**src/rtl/pipe_ctrl.sv**
```systemverilog
// Pipeline controller: jump/stall merge, bus
// arbitration for an external master, stall watchdog.
module pipe_ctrl #(
  parameter int unsigned DRAIN_CYCLES  = 3,
  parameter int unsigned STALL_TIMEOUT = 255
) (
  input  logic        clk,
  input  logic        rst,
  input  logic        ex_jump_req_i,
  input  logic [31:0] ex_jump_addr_i,
  input  logic        ex_hold_req_i,
  input  logic        int_req_i,
  input  logic [31:0] int_addr_i,
  output logic        int_ack_o,
  input  logic        bus_hold_req_i,
  output logic        bus_grant_o,
  output logic        jump_flag_o,
  output logic [31:0] jump_addr_o,
  output logic [2:0]  hold_flag_o,
  output logic        timeout_o
);

  localparam int unsigned WD_W = $clog2(STALL_TIMEOUT + 1);
  localparam logic [3:0] DRAIN_LAST = 4'(DRAIN_CYCLES - 1);
  localparam logic [WD_W-1:0] WD_LIM = WD_W'(STALL_TIMEOUT);
  localparam logic [WD_W-1:0] WD_MAX = '1;

  typedef enum logic [1:0] {
    IDLE  = 2'd0,
    DRAIN = 2'd1,
    GRANT = 2'd2
  } state_t;

  state_t          state, state_nxt;
  logic [3:0]      cnt, cnt_nxt;
  logic [WD_W-1:0] wd, wd_nxt;
  logic            taken;
  logic            ack;
  logic            stall;

  // State register, drain counter, grant, watchdog and trap-taken bit
  always_ff @(posedge clk or posedge rst) begin
    if (rst) begin
      state       <= IDLE;
      cnt         <= '0;
      wd          <= '0;
      timeout_o   <= 1'b0;
      bus_grant_o <= 1'b0;
      taken       <= 1'b0;
    end else begin
      state       <= state_nxt;
      cnt         <= cnt_nxt;
      wd          <= wd_nxt;
      timeout_o   <= timeout_o | (wd_nxt == WD_LIM);
      bus_grant_o <= (state_nxt == GRANT);
      taken       <= int_req_i & (taken | ack);
    end
  end

  // Bus arbitration next-state and drain counting
  always_comb begin
    state_nxt = state;
    cnt_nxt   = cnt;
    case (state)
      IDLE: begin
        if (bus_hold_req_i && !ex_hold_req_i) begin
          state_nxt = DRAIN;
          cnt_nxt   = '0;
        end
      end
      DRAIN: begin
        if (!bus_hold_req_i) begin
          state_nxt = IDLE;
          cnt_nxt   = '0;
        end else if (cnt == DRAIN_LAST) begin
          state_nxt = GRANT;
        end else begin
          cnt_nxt = cnt + 4'd1;
        end
      end
      GRANT: begin
        if (!bus_hold_req_i) begin
          state_nxt = IDLE;
        end
      end
      default: state_nxt = IDLE;
    endcase
  end

  // Prioritised jump/hold bundle; first matching row wins
  always_comb begin
    jump_flag_o = 1'b0;
    jump_addr_o = '0;
    hold_flag_o = 3'd0;
    ack         = 1'b0;
    if (rst) begin
      ack = 1'b0;
    end else if (state == GRANT) begin
      hold_flag_o = 3'd3;
    end else if (ex_jump_req_i) begin
      jump_flag_o = 1'b1;
      jump_addr_o = ex_jump_addr_i;
      hold_flag_o = 3'd3;
    end else if (ex_hold_req_i) begin
      hold_flag_o = 3'd3;
    end else if (state == IDLE && int_req_i && !taken) begin
      jump_flag_o = 1'b1;
      jump_addr_o = int_addr_i;
      hold_flag_o = 3'd3;
      ack         = 1'b1;
    end else if (state == DRAIN) begin
      hold_flag_o = 3'd1;
    end
  end

  assign int_ack_o = ack;
  assign stall = (hold_flag_o != 3'd0) && !jump_flag_o;

  // Watchdog: saturating stall count, frozen while the bus is granted
  always_comb begin
    wd_nxt = '0;
    if (state == GRANT) begin
      wd_nxt = wd;
    end else if (stall) begin
      wd_nxt = (wd == WD_MAX) ? wd : wd + 1'b1;
    end
  end

endmodule

```
**config.mk**
```make
export PLATFORM = asap7
export DESIGN_NAME = pipe_ctrl
export DESIGN_NICKNAME = d
export VERILOG_FILES = /design/src/rtl/pipe_ctrl.sv
export SDC_FILE = /design/constraint.sdc
export NUM_CORES = 1
export LEC_CHECK = 0
export BUFFER_PORTS_ARGS = -buffer_cell BUFx2_ASAP7_75t_R
export CAP_MARGIN = 10
export CORE_MARGIN = 2
export CORE_UTILIZATION = 44
export CORNER = BC
export CTS_CLUSTER_DIAMETER = 40
export DETAILED_ROUTE_END_ITERATION = 10
export HOLD_SLACK_MARGIN = 8.0
export PLACE_DENSITY = 0.83
export SLEW_MARGIN = 10
export SYNTH_ARGS = -nofsm -noshare
export SYNTH_HDL_FRONTEND = slang
export SYNTH_SLANG_ARGS = --single-unit
```
**constraint.sdc**
```tcl
# times in ps, capacitances in fF
create_clock -name clk -period 310 [get_ports clk]
set_input_delay 77.5 -clock clk [delete_from_list [all_inputs] [get_ports clk]]
set_output_delay 77.5 -clock clk [all_outputs]
set_load 2 [all_outputs]
```
==> results.md, run 1 <==
- Status: complete, no violations
- Clock latency on the worst-skew pair: around 32 ps
- Max IR drop VDD: around 1.2 mV
- Worst reg2reg startpoint: wd[0]
- Leakage: 15.3 nW
- Total Routing Usage GR: 7.49%
- Routed length per instance: 2.39 um
- Final Max Tran Viols: 0
- Synth Instances: 163
- DRC: 0
- Final Hold Fails: 0
- Gpl congestion: 0.584
- Tightest Hold Check Type: reg -> reg
- Busiest metal layer after global routing: M2
- Power per Cell Area: 6400 mW/mm^2
- Synth top area share: 29.8%
- RSZ-0062 raised after global routing: false
- DR WL M4: 141 um
- Sequential power share: 29.8%
- Synth warn: 1
- Post-synth top area cell: DFFASRHQNx1
- Min-delay src: timeout_o
- Cell Area, Synth: slightly above 20 um^2
- H-tree depth: 1
- Cell internal pwr: between 0.0001 and 0.00015 W
- Width of the die: 10.8 um
- Setup Viol. Count Final: 0
- Switching share of total power: 37.0%
- Nets: about 350
- Fmax: between 3000 and 4000 MHz
- Commonest non-fill, non-tap cells in the layout: BUFx2, AO32x1, INVx1, DFFASRHQNx1, TIEHIx1
- Area of the multi-input gates: 12.0 um^2
- Clk slew on worst S/H paths: 23 ps
- Initial core utilization: between 40 and 50%
- DRT antenna net count: 0
- First drt pass iteration count: 4
- Routed via count: ~2300
- Tmin final: slightly below 300 ps
- Via density: about 7.2
- CTS max path bufs: 2
- Seq. cell area: roughly 6.1 um^2
- Syn avg cell area: between 0.1 and 0.15 um^2
- Max_cap viols: 0
- Skew final: 1.34 ps
- Total clock buffers created by CTS: 3
- Distinct cells, synth: 33
- Routed length on M2: 277 um
- TNS Setup: 0 ps
- # fillers: 254
- M2 Use GR: between 15 and 20%
- Pwr Total: 0.000191 W
- Clk pwr share: 28.1%
- Vias in the first global route: 2022
- Row cnt: 24
- CTS Hold Bufs: 0
- Yosys reg bits: 16
- CP max FO: 17
- CTS Root Cell: BUFx2
- Largest net degree at the start of global routing: 35
- Min-Delay Endpoint: timeout_o
- First-pass GRT wire length: 1100 um
- Area Overhead vs Synth: 46.3%
- Worst Max-Slew Pin Slew: 66.2 ps
- Synth area leaders: DFFASRHQNx1, AO32x1, AO21x1
- Combinational share of power: approximately 42%
- DRT iter0 DRCs: 175
- Type of origin of the critical path: input port
- Top Ports: 109
- CTS sink count: 16
- Worst EP required: 233 ps
- Commonest non-fill, non-tap cell in the layout: BUFx2
- Die height: 10.8 um
- Max_slew headroom: 79.3%
- I/O Buffers: 107
- Core box area: 43.4 um^2
- FF-to-FF path depth: 5
- HPWL Detailed: roughly 640 um
- Critical Path AT: 216 ps
- Critical path capture point type: output port
- DR WL M3: 331 um
- Worst setup path category: in -> out
- CTS tree: done
- Final period util: 94.8%
- M4 usage: 4.21%
- Routed wire length: 778 um
- GR Layer Usage M3: 13.8%
- Seq/Total Area, Yosys: 29.8%
- Flop-to-flop setup slack: 93 ps
- Psw: 0.0000704 W
- Die ar.: 117 um^2
- Min-Delay Path Depth: 2
- Fraction of layout cells with a size suffix above 1: 51.4%
- Grt ovf: 0
- Antenna diodes: 0
- Reg2reg end: timeout_o
-- cell type report --
cell class	instances	share of cell area, %
Timing Repair Buffer	111	27.6
Inverter	21	3.13
Sequential cell	16	20.4
Tie cell	17	2.50
Tap cell	48	4.70
Clock buffer	4	1.32
Multi-Input combinational cell	109	40.4
-- per-layer routing --
| metal | part of all wire (%) | vias up |
|---|---|---|
| M1 | - | 855 |
| M2 | 36 | 1184 |
| M3 | 43 | 257 |
| M4 | 18 | 39 |
| M5 | 3.6 | 0 |
| M6 | 0 | 0 |
| M7 | 0 | - |
-- flip-flops by register name, summed over array words and instances, names as in the netlist --
signal	count
bus_grant_o	1
wd	8
cnt	4
state	1
timeout_o	1
taken	1
-- synth_stat cells (all sizes together) --
| cell | instances |
|---|---|
| AO33 | 1 |
| AND5 | 1 |
| NAND2 | 2 |
| OAI22 | 2 |
| AO32 | 35 |
| AND3 | 3 |
| NOR2 | 5 |
| TIEHI | 1 |
| OR4 | 7 |
| AO21 | 10 |
| AOI21 | 2 |
| OR2 | 3 |
| AO31 | 2 |
| DFFASRHQN | 16 |
| AND2 | 7 |
| OAI21 | 4 |
| OA211 | 4 |
| OA21 | 5 |
| MAJ | 1 |
| AND4 | 6 |
| NOR3 | 2 |
| OR3 | 3 |
| BUF | 16 |
| OR5 | 2 |
| INV | 21 |
| XNOR2 | 1 |
| TIELO | 1 |
-- metrics by stage --
step	setup WS [ps]	area, um^2	std cells	util [%]	hold WS, ps
after floorplan	22.9	21.0	178	-	47.4
after CTS	7.20	29.7	325	68.4	44.0
after global routing	11.7	29.8	326	68.6	46.3
after global placement	8.60	29.3	321	67.5	43.2
final	16.0	29.8	326	68.6	43.9
after detailed placement	7.49	29.3	321	67.5	43.4
-- cell families (layout without fill, tap and decap cells) --
group / after synthesis / in the layout / synth area share [%]
other: 2 / 17 / 0.430
adders and majority gates: 1 / 1 / 0.645
buffers and inverters: 37 / 136 / 11.2
AOI/OAI and AO/OA: 65 / 66 / 37.0
xor gates and xnor gates: 1 / 1 / 0.788
and+or+nand+nor: 41 / 41 / 20.1
DFF: 16 / 16 / 29.8
-- worst max-delay path, stage by stage --
cell and delay, ps:
BUFx2 16, INVx1 22, OA211x2 50, AO32x1 30, BUFx2 16
-- what timing repair did --
item,CTS,global route
resized for setup,0,0
setup endpoints to repair,0,4
setup buffers,0,0
-- worst max path at each step --
stage	start	endpoint	slack, ps	cells past startpoint
floorplan	rst	jump_addr_o[22]	23	4
global placement	rst	jump_addr_o[27]	9	5
finish	rst	jump_addr_o[2]	16	5
global route	rst	jump_addr_o[30]	12	5
CTS	rst	jump_addr_o[8]	7	5
detailed placement	rst	jump_addr_o[8]	7	5
-- power groups by stage --
stage	combinational (W)	clock, W	sequential (W)
finish	0.0000803	0.0000535	0.0000567
CTS	0.0000796	0.0000538	0.0000566
detailed placement	0.0000796	0	0.0000578
floorplan	0.0000485	0	0.0000559
global placement	0.0000788	0	0.0000580
global route	0.0000836	0.0000560	0.0000570
Note: power is estimated with default switching activity, not from simulation.
==> run 2: changes to the inputs <==
--- a/config.mk
+++ b/config.mk
@@ -8,12 +8,12 @@
 export BUFFER_PORTS_ARGS = -buffer_cell BUFx2_ASAP7_75t_R
 export CAP_MARGIN = 10
 export CORE_MARGIN = 2
-export CORE_UTILIZATION = 44
+export CORE_UTILIZATION = 36
 export CORNER = BC
 export CTS_CLUSTER_DIAMETER = 40
 export DETAILED_ROUTE_END_ITERATION = 10
 export HOLD_SLACK_MARGIN = 8.0
-export PLACE_DENSITY = 0.83
+export PLACE_DENSITY = 0.7
 export SLEW_MARGIN = 10
 export SYNTH_ARGS = -nofsm -noshare
 export SYNTH_HDL_FRONTEND = slang
==> results.md, run 2 (synthesis gave the netlist of run 1 again) <==
- Pwr Total: 0.000189 W (-0.56%)
- DP Worst Slack: 19.2 ps (+11.7 ps)
- Routed wire length: 749 um (-3.7%)
- Nets: 349 (unchanged)
- Top Registers: wd x8, cnt x4
- CTS sink count: 16 (unchanged)
- Final period util: 94.7% (-0.14 points)
- Skew final: 2.17 ps (+0.832 ps)
- CTS tree: done
- H-tree depth: 1 (unchanged)
- Most frequent CP cell: BUFx2
- Launch point of the critical path: rst
- Total clock buffers created by CTS: 3 (unchanged)
- Max_cap viols: 0 (unchanged)
- Slowest-stage cell, CP: OA211x2
- Core box area: 54.3 um^2 (+25%)
- Clk slew on worst S/H paths: 21 ps (-2 ps)
- Max reg flops: 8 (unchanged)
- Fraction of layout cells with a size suffix above 1: 51.4% (unchanged)
- DRT antenna net count: 0 (unchanged)
- Initial core utilization: 37.5% (-9.4 points)
- Commonest non-fill, non-tap cell in the layout: BUFx2
- CTS Root Cell: BUFx2
- Gpl congestion: 0.551 (-5.7%)
- Die height: 11.5 um (+6.6%)
- First-pass GRT wire length: 1120 um (+1.6%)
- Area Overhead vs Synth: 47.3%
- Max_slew headroom: 77.4% (-1.9 points)
- CP max FO: 33 (+16)
- CP max stage delay: 53 ps (+3 ps)
- Final Hold Fails: 0 (unchanged)
- Tmin final: 294 ps (-0.434 ps)
- Biggest register: wd
- Antenna diodes: 0 (unchanged)
- Family with the most delay on the worst path: compound AO/OA/AOI/OAI gates
- Setup bufs post-CTS: 0 (unchanged)
- Clock latency on the worst-skew pair: 32 ps (about the same)
- Final Instance Area: 30.0 um^2 (+0.69%)
- Min-delay src: timeout_o
- RSZ-0062 raised after global routing: false
- Max IR drop VDD: 2.10 mV (+70%)
- Total Routing Usage GR: 6.46% (-1.0 points)
- Width of the die: 11.5 um (+6.6%)
- Vias in the first global route: 2036 (+0.69%)
- Fmax: 3410 MHz (+0.15%)
- Buf/Inv on CP: 3 (unchanged)
- CTS Hold Bufs: 0 (unchanged)
- Leakage: 15.3 nW (+0.40%)
- Critical Path AT: 216 ps (about the same)
- Via density: 6.91 (-3.6%)
- Routed via count: 2293 (-1.8%)
- Worst setup path category: in -> out
- Top Ports: 109 (unchanged)
- Worst path cell trace: BUFx2, INVx1, OA211x2, AO32x1, BUFx2
- Worst reg2reg startpoint: wd[0]
- Final hold slack: 43.1 ps (-0.858 ps)
- Post-DP Area: 29.6 um^2 (+1.1%)
- Grt ovf: 0 (unchanged)
- DRT iter0 DRCs: 209 (+19%)
- First drt pass iteration count: 4 (unchanged)
- CTS max path bufs: 2 (unchanged)
- Row cnt: 27 (+13%)
- Worst Max-Slew Pin Slew: 72.2 ps (+6.04 ps)
- Die ar.: 133 um^2 (+14%)
- Setup ws final: 16.5 ps (+0.434 ps)
- Power per Cell Area: 6320 mW/mm^2 (-1.2%)
- TNS Setup: 0 ps (unchanged)
- I/O Buffers: 107 (unchanged)
- Setup Viol. Count Final: 0 (unchanged)
- Largest net degree at the start of global routing: 35 (unchanged)
- Routed length per instance: 2.26 um (-5.5%)
- Critical path capture point type: output port
- Status: complete, no violations
- Commonest non-fill, non-tap cells in the layout: BUFx2, AO32x1, INVx1, DFFASRHQNx1, TIEHIx1
- Type of origin of the critical path: input port
- HPWL Detailed: 617 um (-3.8%)
- Cts repair resizes: 0 (unchanged)
- Final Max Tran Viols: 0 (unchanged)
- DRC: 0 (unchanged)
- Flop-to-flop setup slack: 93 ps (about the same)
- Worst EP required: 233 ps (about the same)
- Tightest Hold Check Type: reg -> reg
==> run 2: per-stage QoR <==
| step | utilization [%] | instances |
|---|---|---|
| after global routing | 55.2 | 332 |
| after floorplan | - | 178 |
| after CTS | 55.2 | 332 |
| final | 55.2 | 332 |
| after detailed placement | 54.5 | 328 |
| after global placement | 54.5 | 328 |
==> run 2: worst min-delay path, delay by kind of cell (launching register included) <==
family,cells,cell delay (ps)
flops,1,40
compound gates,1,10
buf+inv,1,8
==> run 2: path summary, 6_finish.rpt <==
kind	end	cells after the start
max in group asynchronous	wd[7]	3
min in group asynchronous	cnt[0]	3
worst min-delay path	timeout_o	2
worst min register to register	timeout_o	2
worst max-delay path	jump_addr_o[4]	5
worst max register to register	timeout_o	5
==> run 2: area by class of cell <==
cell class | instances | area, um^2
Tap cell | 54 | 1.57
Sequential cell | 16 | 6.07
Clock buffer | 4 | 0.394
Multi-Input combinational cell | 108 | 11.9
Inverter | 21 | 0.933
Fill cell | 301 | 24.3
Tie cell | 17 | 0.744
Timing Repair Buffer | 112 | 8.35
==> run 2: layer usage <==
metal / vias to the layer above / track usage [%] / wire, um
M1: 852 / - / -
M2: 1188 / 15.2 / 291
M3: 213 / 10.0 / 289
M4: 40 / 4.13 / 123
M5: 0 / 2.74 / 45
M6: 0 / 0 / 0
M7: - / 0 / 0
==> run 2: where the power goes <==
part           total (W)  switching (W)  internal (W)
sequential     0.0000564     0.00000534     0.0000511
combinational  0.0000803      0.0000384     0.0000418
clock          0.0000528      0.0000252     0.0000276
total           0.000189      0.0000690      0.000120
==> run 3: changes to the inputs <==
--- a/config.mk
+++ b/config.mk
@@ -8,12 +8,11 @@
 export BUFFER_PORTS_ARGS = -buffer_cell BUFx2_ASAP7_75t_R
 export CAP_MARGIN = 10
 export CORE_MARGIN = 2
-export CORE_UTILIZATION = 36
+export CORE_UTILIZATION = 30
 export CORNER = BC
 export CTS_CLUSTER_DIAMETER = 40
 export DETAILED_ROUTE_END_ITERATION = 10
 export HOLD_SLACK_MARGIN = 8.0
-export PLACE_DENSITY = 0.7
 export SLEW_MARGIN = 10
 export SYNTH_ARGS = -nofsm -noshare
 export SYNTH_HDL_FRONTEND = slang
==> results.md, run 3 (synthesis gave the netlist of run 1 again) <==
- Status: complete, no violations
- Worst path cell trace: BUFx2, INVx1, OA211x2, AO32x1, BUFx2
- Fmax: 3380 MHz (-0.69%)
- M4 usage: 3.80% (-0.33 points)
- Final Instance Area: 30.0 um^2 (+0.19%)
- Tightest Hold Check Type: reg -> reg
- First-pass GRT wire length: 1090 um (-3.1%)
- Worst EP required: 233 ps (about the same)
- Max_cap viols: 0 (unchanged)
- Commonest non-fill, non-tap cells in the layout: BUFx2, AO32x1, INVx1, DFFASRHQNx1, TIEHIx1
- # fillers: 359 (+19%)
- Antenna diodes: 0 (unchanged)
- Die ar.: 150 um^2 (+13%)
- Most frequent CP cell: BUFx2
- DRT antenna net count: 0 (unchanged)
- Total Routing Usage GR: 5.62% (-0.84 points)
- HPWL Detailed: 605 um (-2.0%)
- TNS Setup: 0 ps (unchanged)
- Max IR drop VDD: 1.57 mV (-25%)
- Worst Max-Slew Pin Slew: 75.6 ps (+3.34 ps)
- Fraction of layout cells with a size suffix above 1: 51.4% (unchanged)
- First drt pass iteration count: 4 (unchanged)
- CTS max path bufs: 2 (unchanged)
- Nets: 349 (unchanged)
- Family with the most delay on the worst path: compound AO/OA/AOI/OAI gates
- Width of the die: 12.2 um (+6.2%)
- I/O Buffers: 107 (unchanged)
- Area Overhead vs Synth: 47.6%
- Top Ports: 109 (unchanged)
- Max_slew headroom: 76.4% (-1.0 points)
- Total clock buffers created by CTS: 3 (unchanged)
- Final Max Tran Viols: 0 (unchanged)
- Initial core utilization: 31.9% (-5.6 points)
- Cts repair resizes: 0 (unchanged)
- Row cnt: 29 (+7.4%)
- DRC: 0 (unchanged)
- Grt ovf: 0 (unchanged)
- GR Layer Usage M3: 8.59% (-1.5 points)
- DP Worst Slack: 18.9 ps (-0.293 ps)
- Tmin final: 296 ps (+2.03 ps)
- Setup bufs post-CTS: 0 (unchanged)
- Power per Cell Area: 6320 mW/mm^2 (about the same)
- Final hold slack: 43.7 ps (+0.669 ps)
- Core box area: 63.8 um^2 (+18%)
- Routed wire length: 739 um (-1.3%)
- Max reg flops: 8 (unchanged)
- Vias in the first global route: 1971 (-3.2%)
- Routed via count: 2227 (-2.9%)
- Worst setup path category: in -> out
- Leakage: 15.2 nW (-0.43%)
- Commonest non-fill, non-tap cell in the layout: BUFx2
- RSZ-0062 raised after global routing: false
- Final period util: 95.3% (+0.65 points)
- Critical Path AT: 218 ps (+2 ps)
- CTS sink count: 16 (unchanged)
- CTS Hold Bufs: 0 (unchanged)
- CP max stage delay: 52 ps (about the same)
- Biggest register: wd
- H-tree depth: 1 (unchanged)
- Via density: 6.63 (-4.0%)
- Post-DP Area: 29.7 um^2 (+0.20%)
- CTS Root Cell: BUFx2
- CTS tree: done
- Setup ws final: 14.5 ps (-2.03 ps)
- Routed length per instance: 2.20 um (-2.5%)
- Gpl congestion: 0.568 (+3.1%)
- Type of origin of the critical path: input port
- Clock latency on the worst-skew pair: 33 ps (about the same)
- Top Registers: wd x8, cnt x4
- Clk slew on worst S/H paths: 22 ps (+2 ps)
- DRT iter0 DRCs: 99 (-53%)
- Setup Viol. Count Final: 0 (unchanged)
- Die height: 12.2 um (+6.2%)
- Pwr Total: 0.000190 W (+0.24%)
- M2 Use GR: 12.8% (-2.4 points)
- Final Hold Fails: 0 (unchanged)
- Critical path capture point type: output port
- Slowest-stage cell, CP: OA211x2
- Skew final: 1.69 ps (-0.478 ps)
- Buf/Inv on CP: 3 (unchanged)
- Busiest metal layer after global routing: M2
- Largest net degree at the start of global routing: 35 (unchanged)
- CP max FO: 33 (unchanged)
## run 3: metal layers
layer / up-vias / routed length (um) / share of wire, %
M6: 0 / 0 / 0
M7: - / 0 / 0
M2: 1142 / 281 / 38
M1: 852 / - / -
M5: 0 / 52 / 7.0
M4: 46 / 127 / 17
M3: 187 / 277 / 37
## run 3: final cells by class
cell class                      instances  area, um^2  area share [%]
Clock buffer                            4       0.394            1.31
Inverter                               21       0.933            3.11
Multi-Input combinational cell        108        11.9            39.7
Sequential cell                        16        6.07            20.2
Tap cell                               58        1.69            5.63
Tie cell                               17       0.744            2.47
Timing Repair Buffer                  112        8.30            27.6
## run 3: worst register-to-register path, stage delays in order, from the launching register on
cell and delay (ps):
DFFASRHQNx1 66, OR4x2 48, OR5x1 35, AO32x1 26
OA211x2 28, AO31x2 14
## run 3: path summary, 6_finish.rpt
kind / from / end / slack (ps) / cells past startpoint
min reg2reg: timeout_o / timeout_o / 44 / 2
max: rst / jump_addr_o[0] / 14 / 5
max reg2reg: wd[0] / timeout_o / 93 / 5
max in group asynchronous: rst / taken / 224 / 3
min: timeout_o / timeout_o / 44 / 2
min in group asynchronous: rst / cnt[2] / 64 / 3
## run 3: power by group
part	leakage, nW	internal, W	total, W	switching (W)
Clock	0.283	0.0000276	0.0000538	0.0000262
Combinational	13.3	0.0000416	0.0000797	0.0000381
Sequential	1.63	0.0000510	0.0000564	0.00000539
## run 3: per-stage QoR
stage	std cells	utilization, %
floorplan	178	-
global placement	332	46.4
detailed placement	332	46.4
CTS	336	47.1
global route	336	47.1
finish	336	47.1
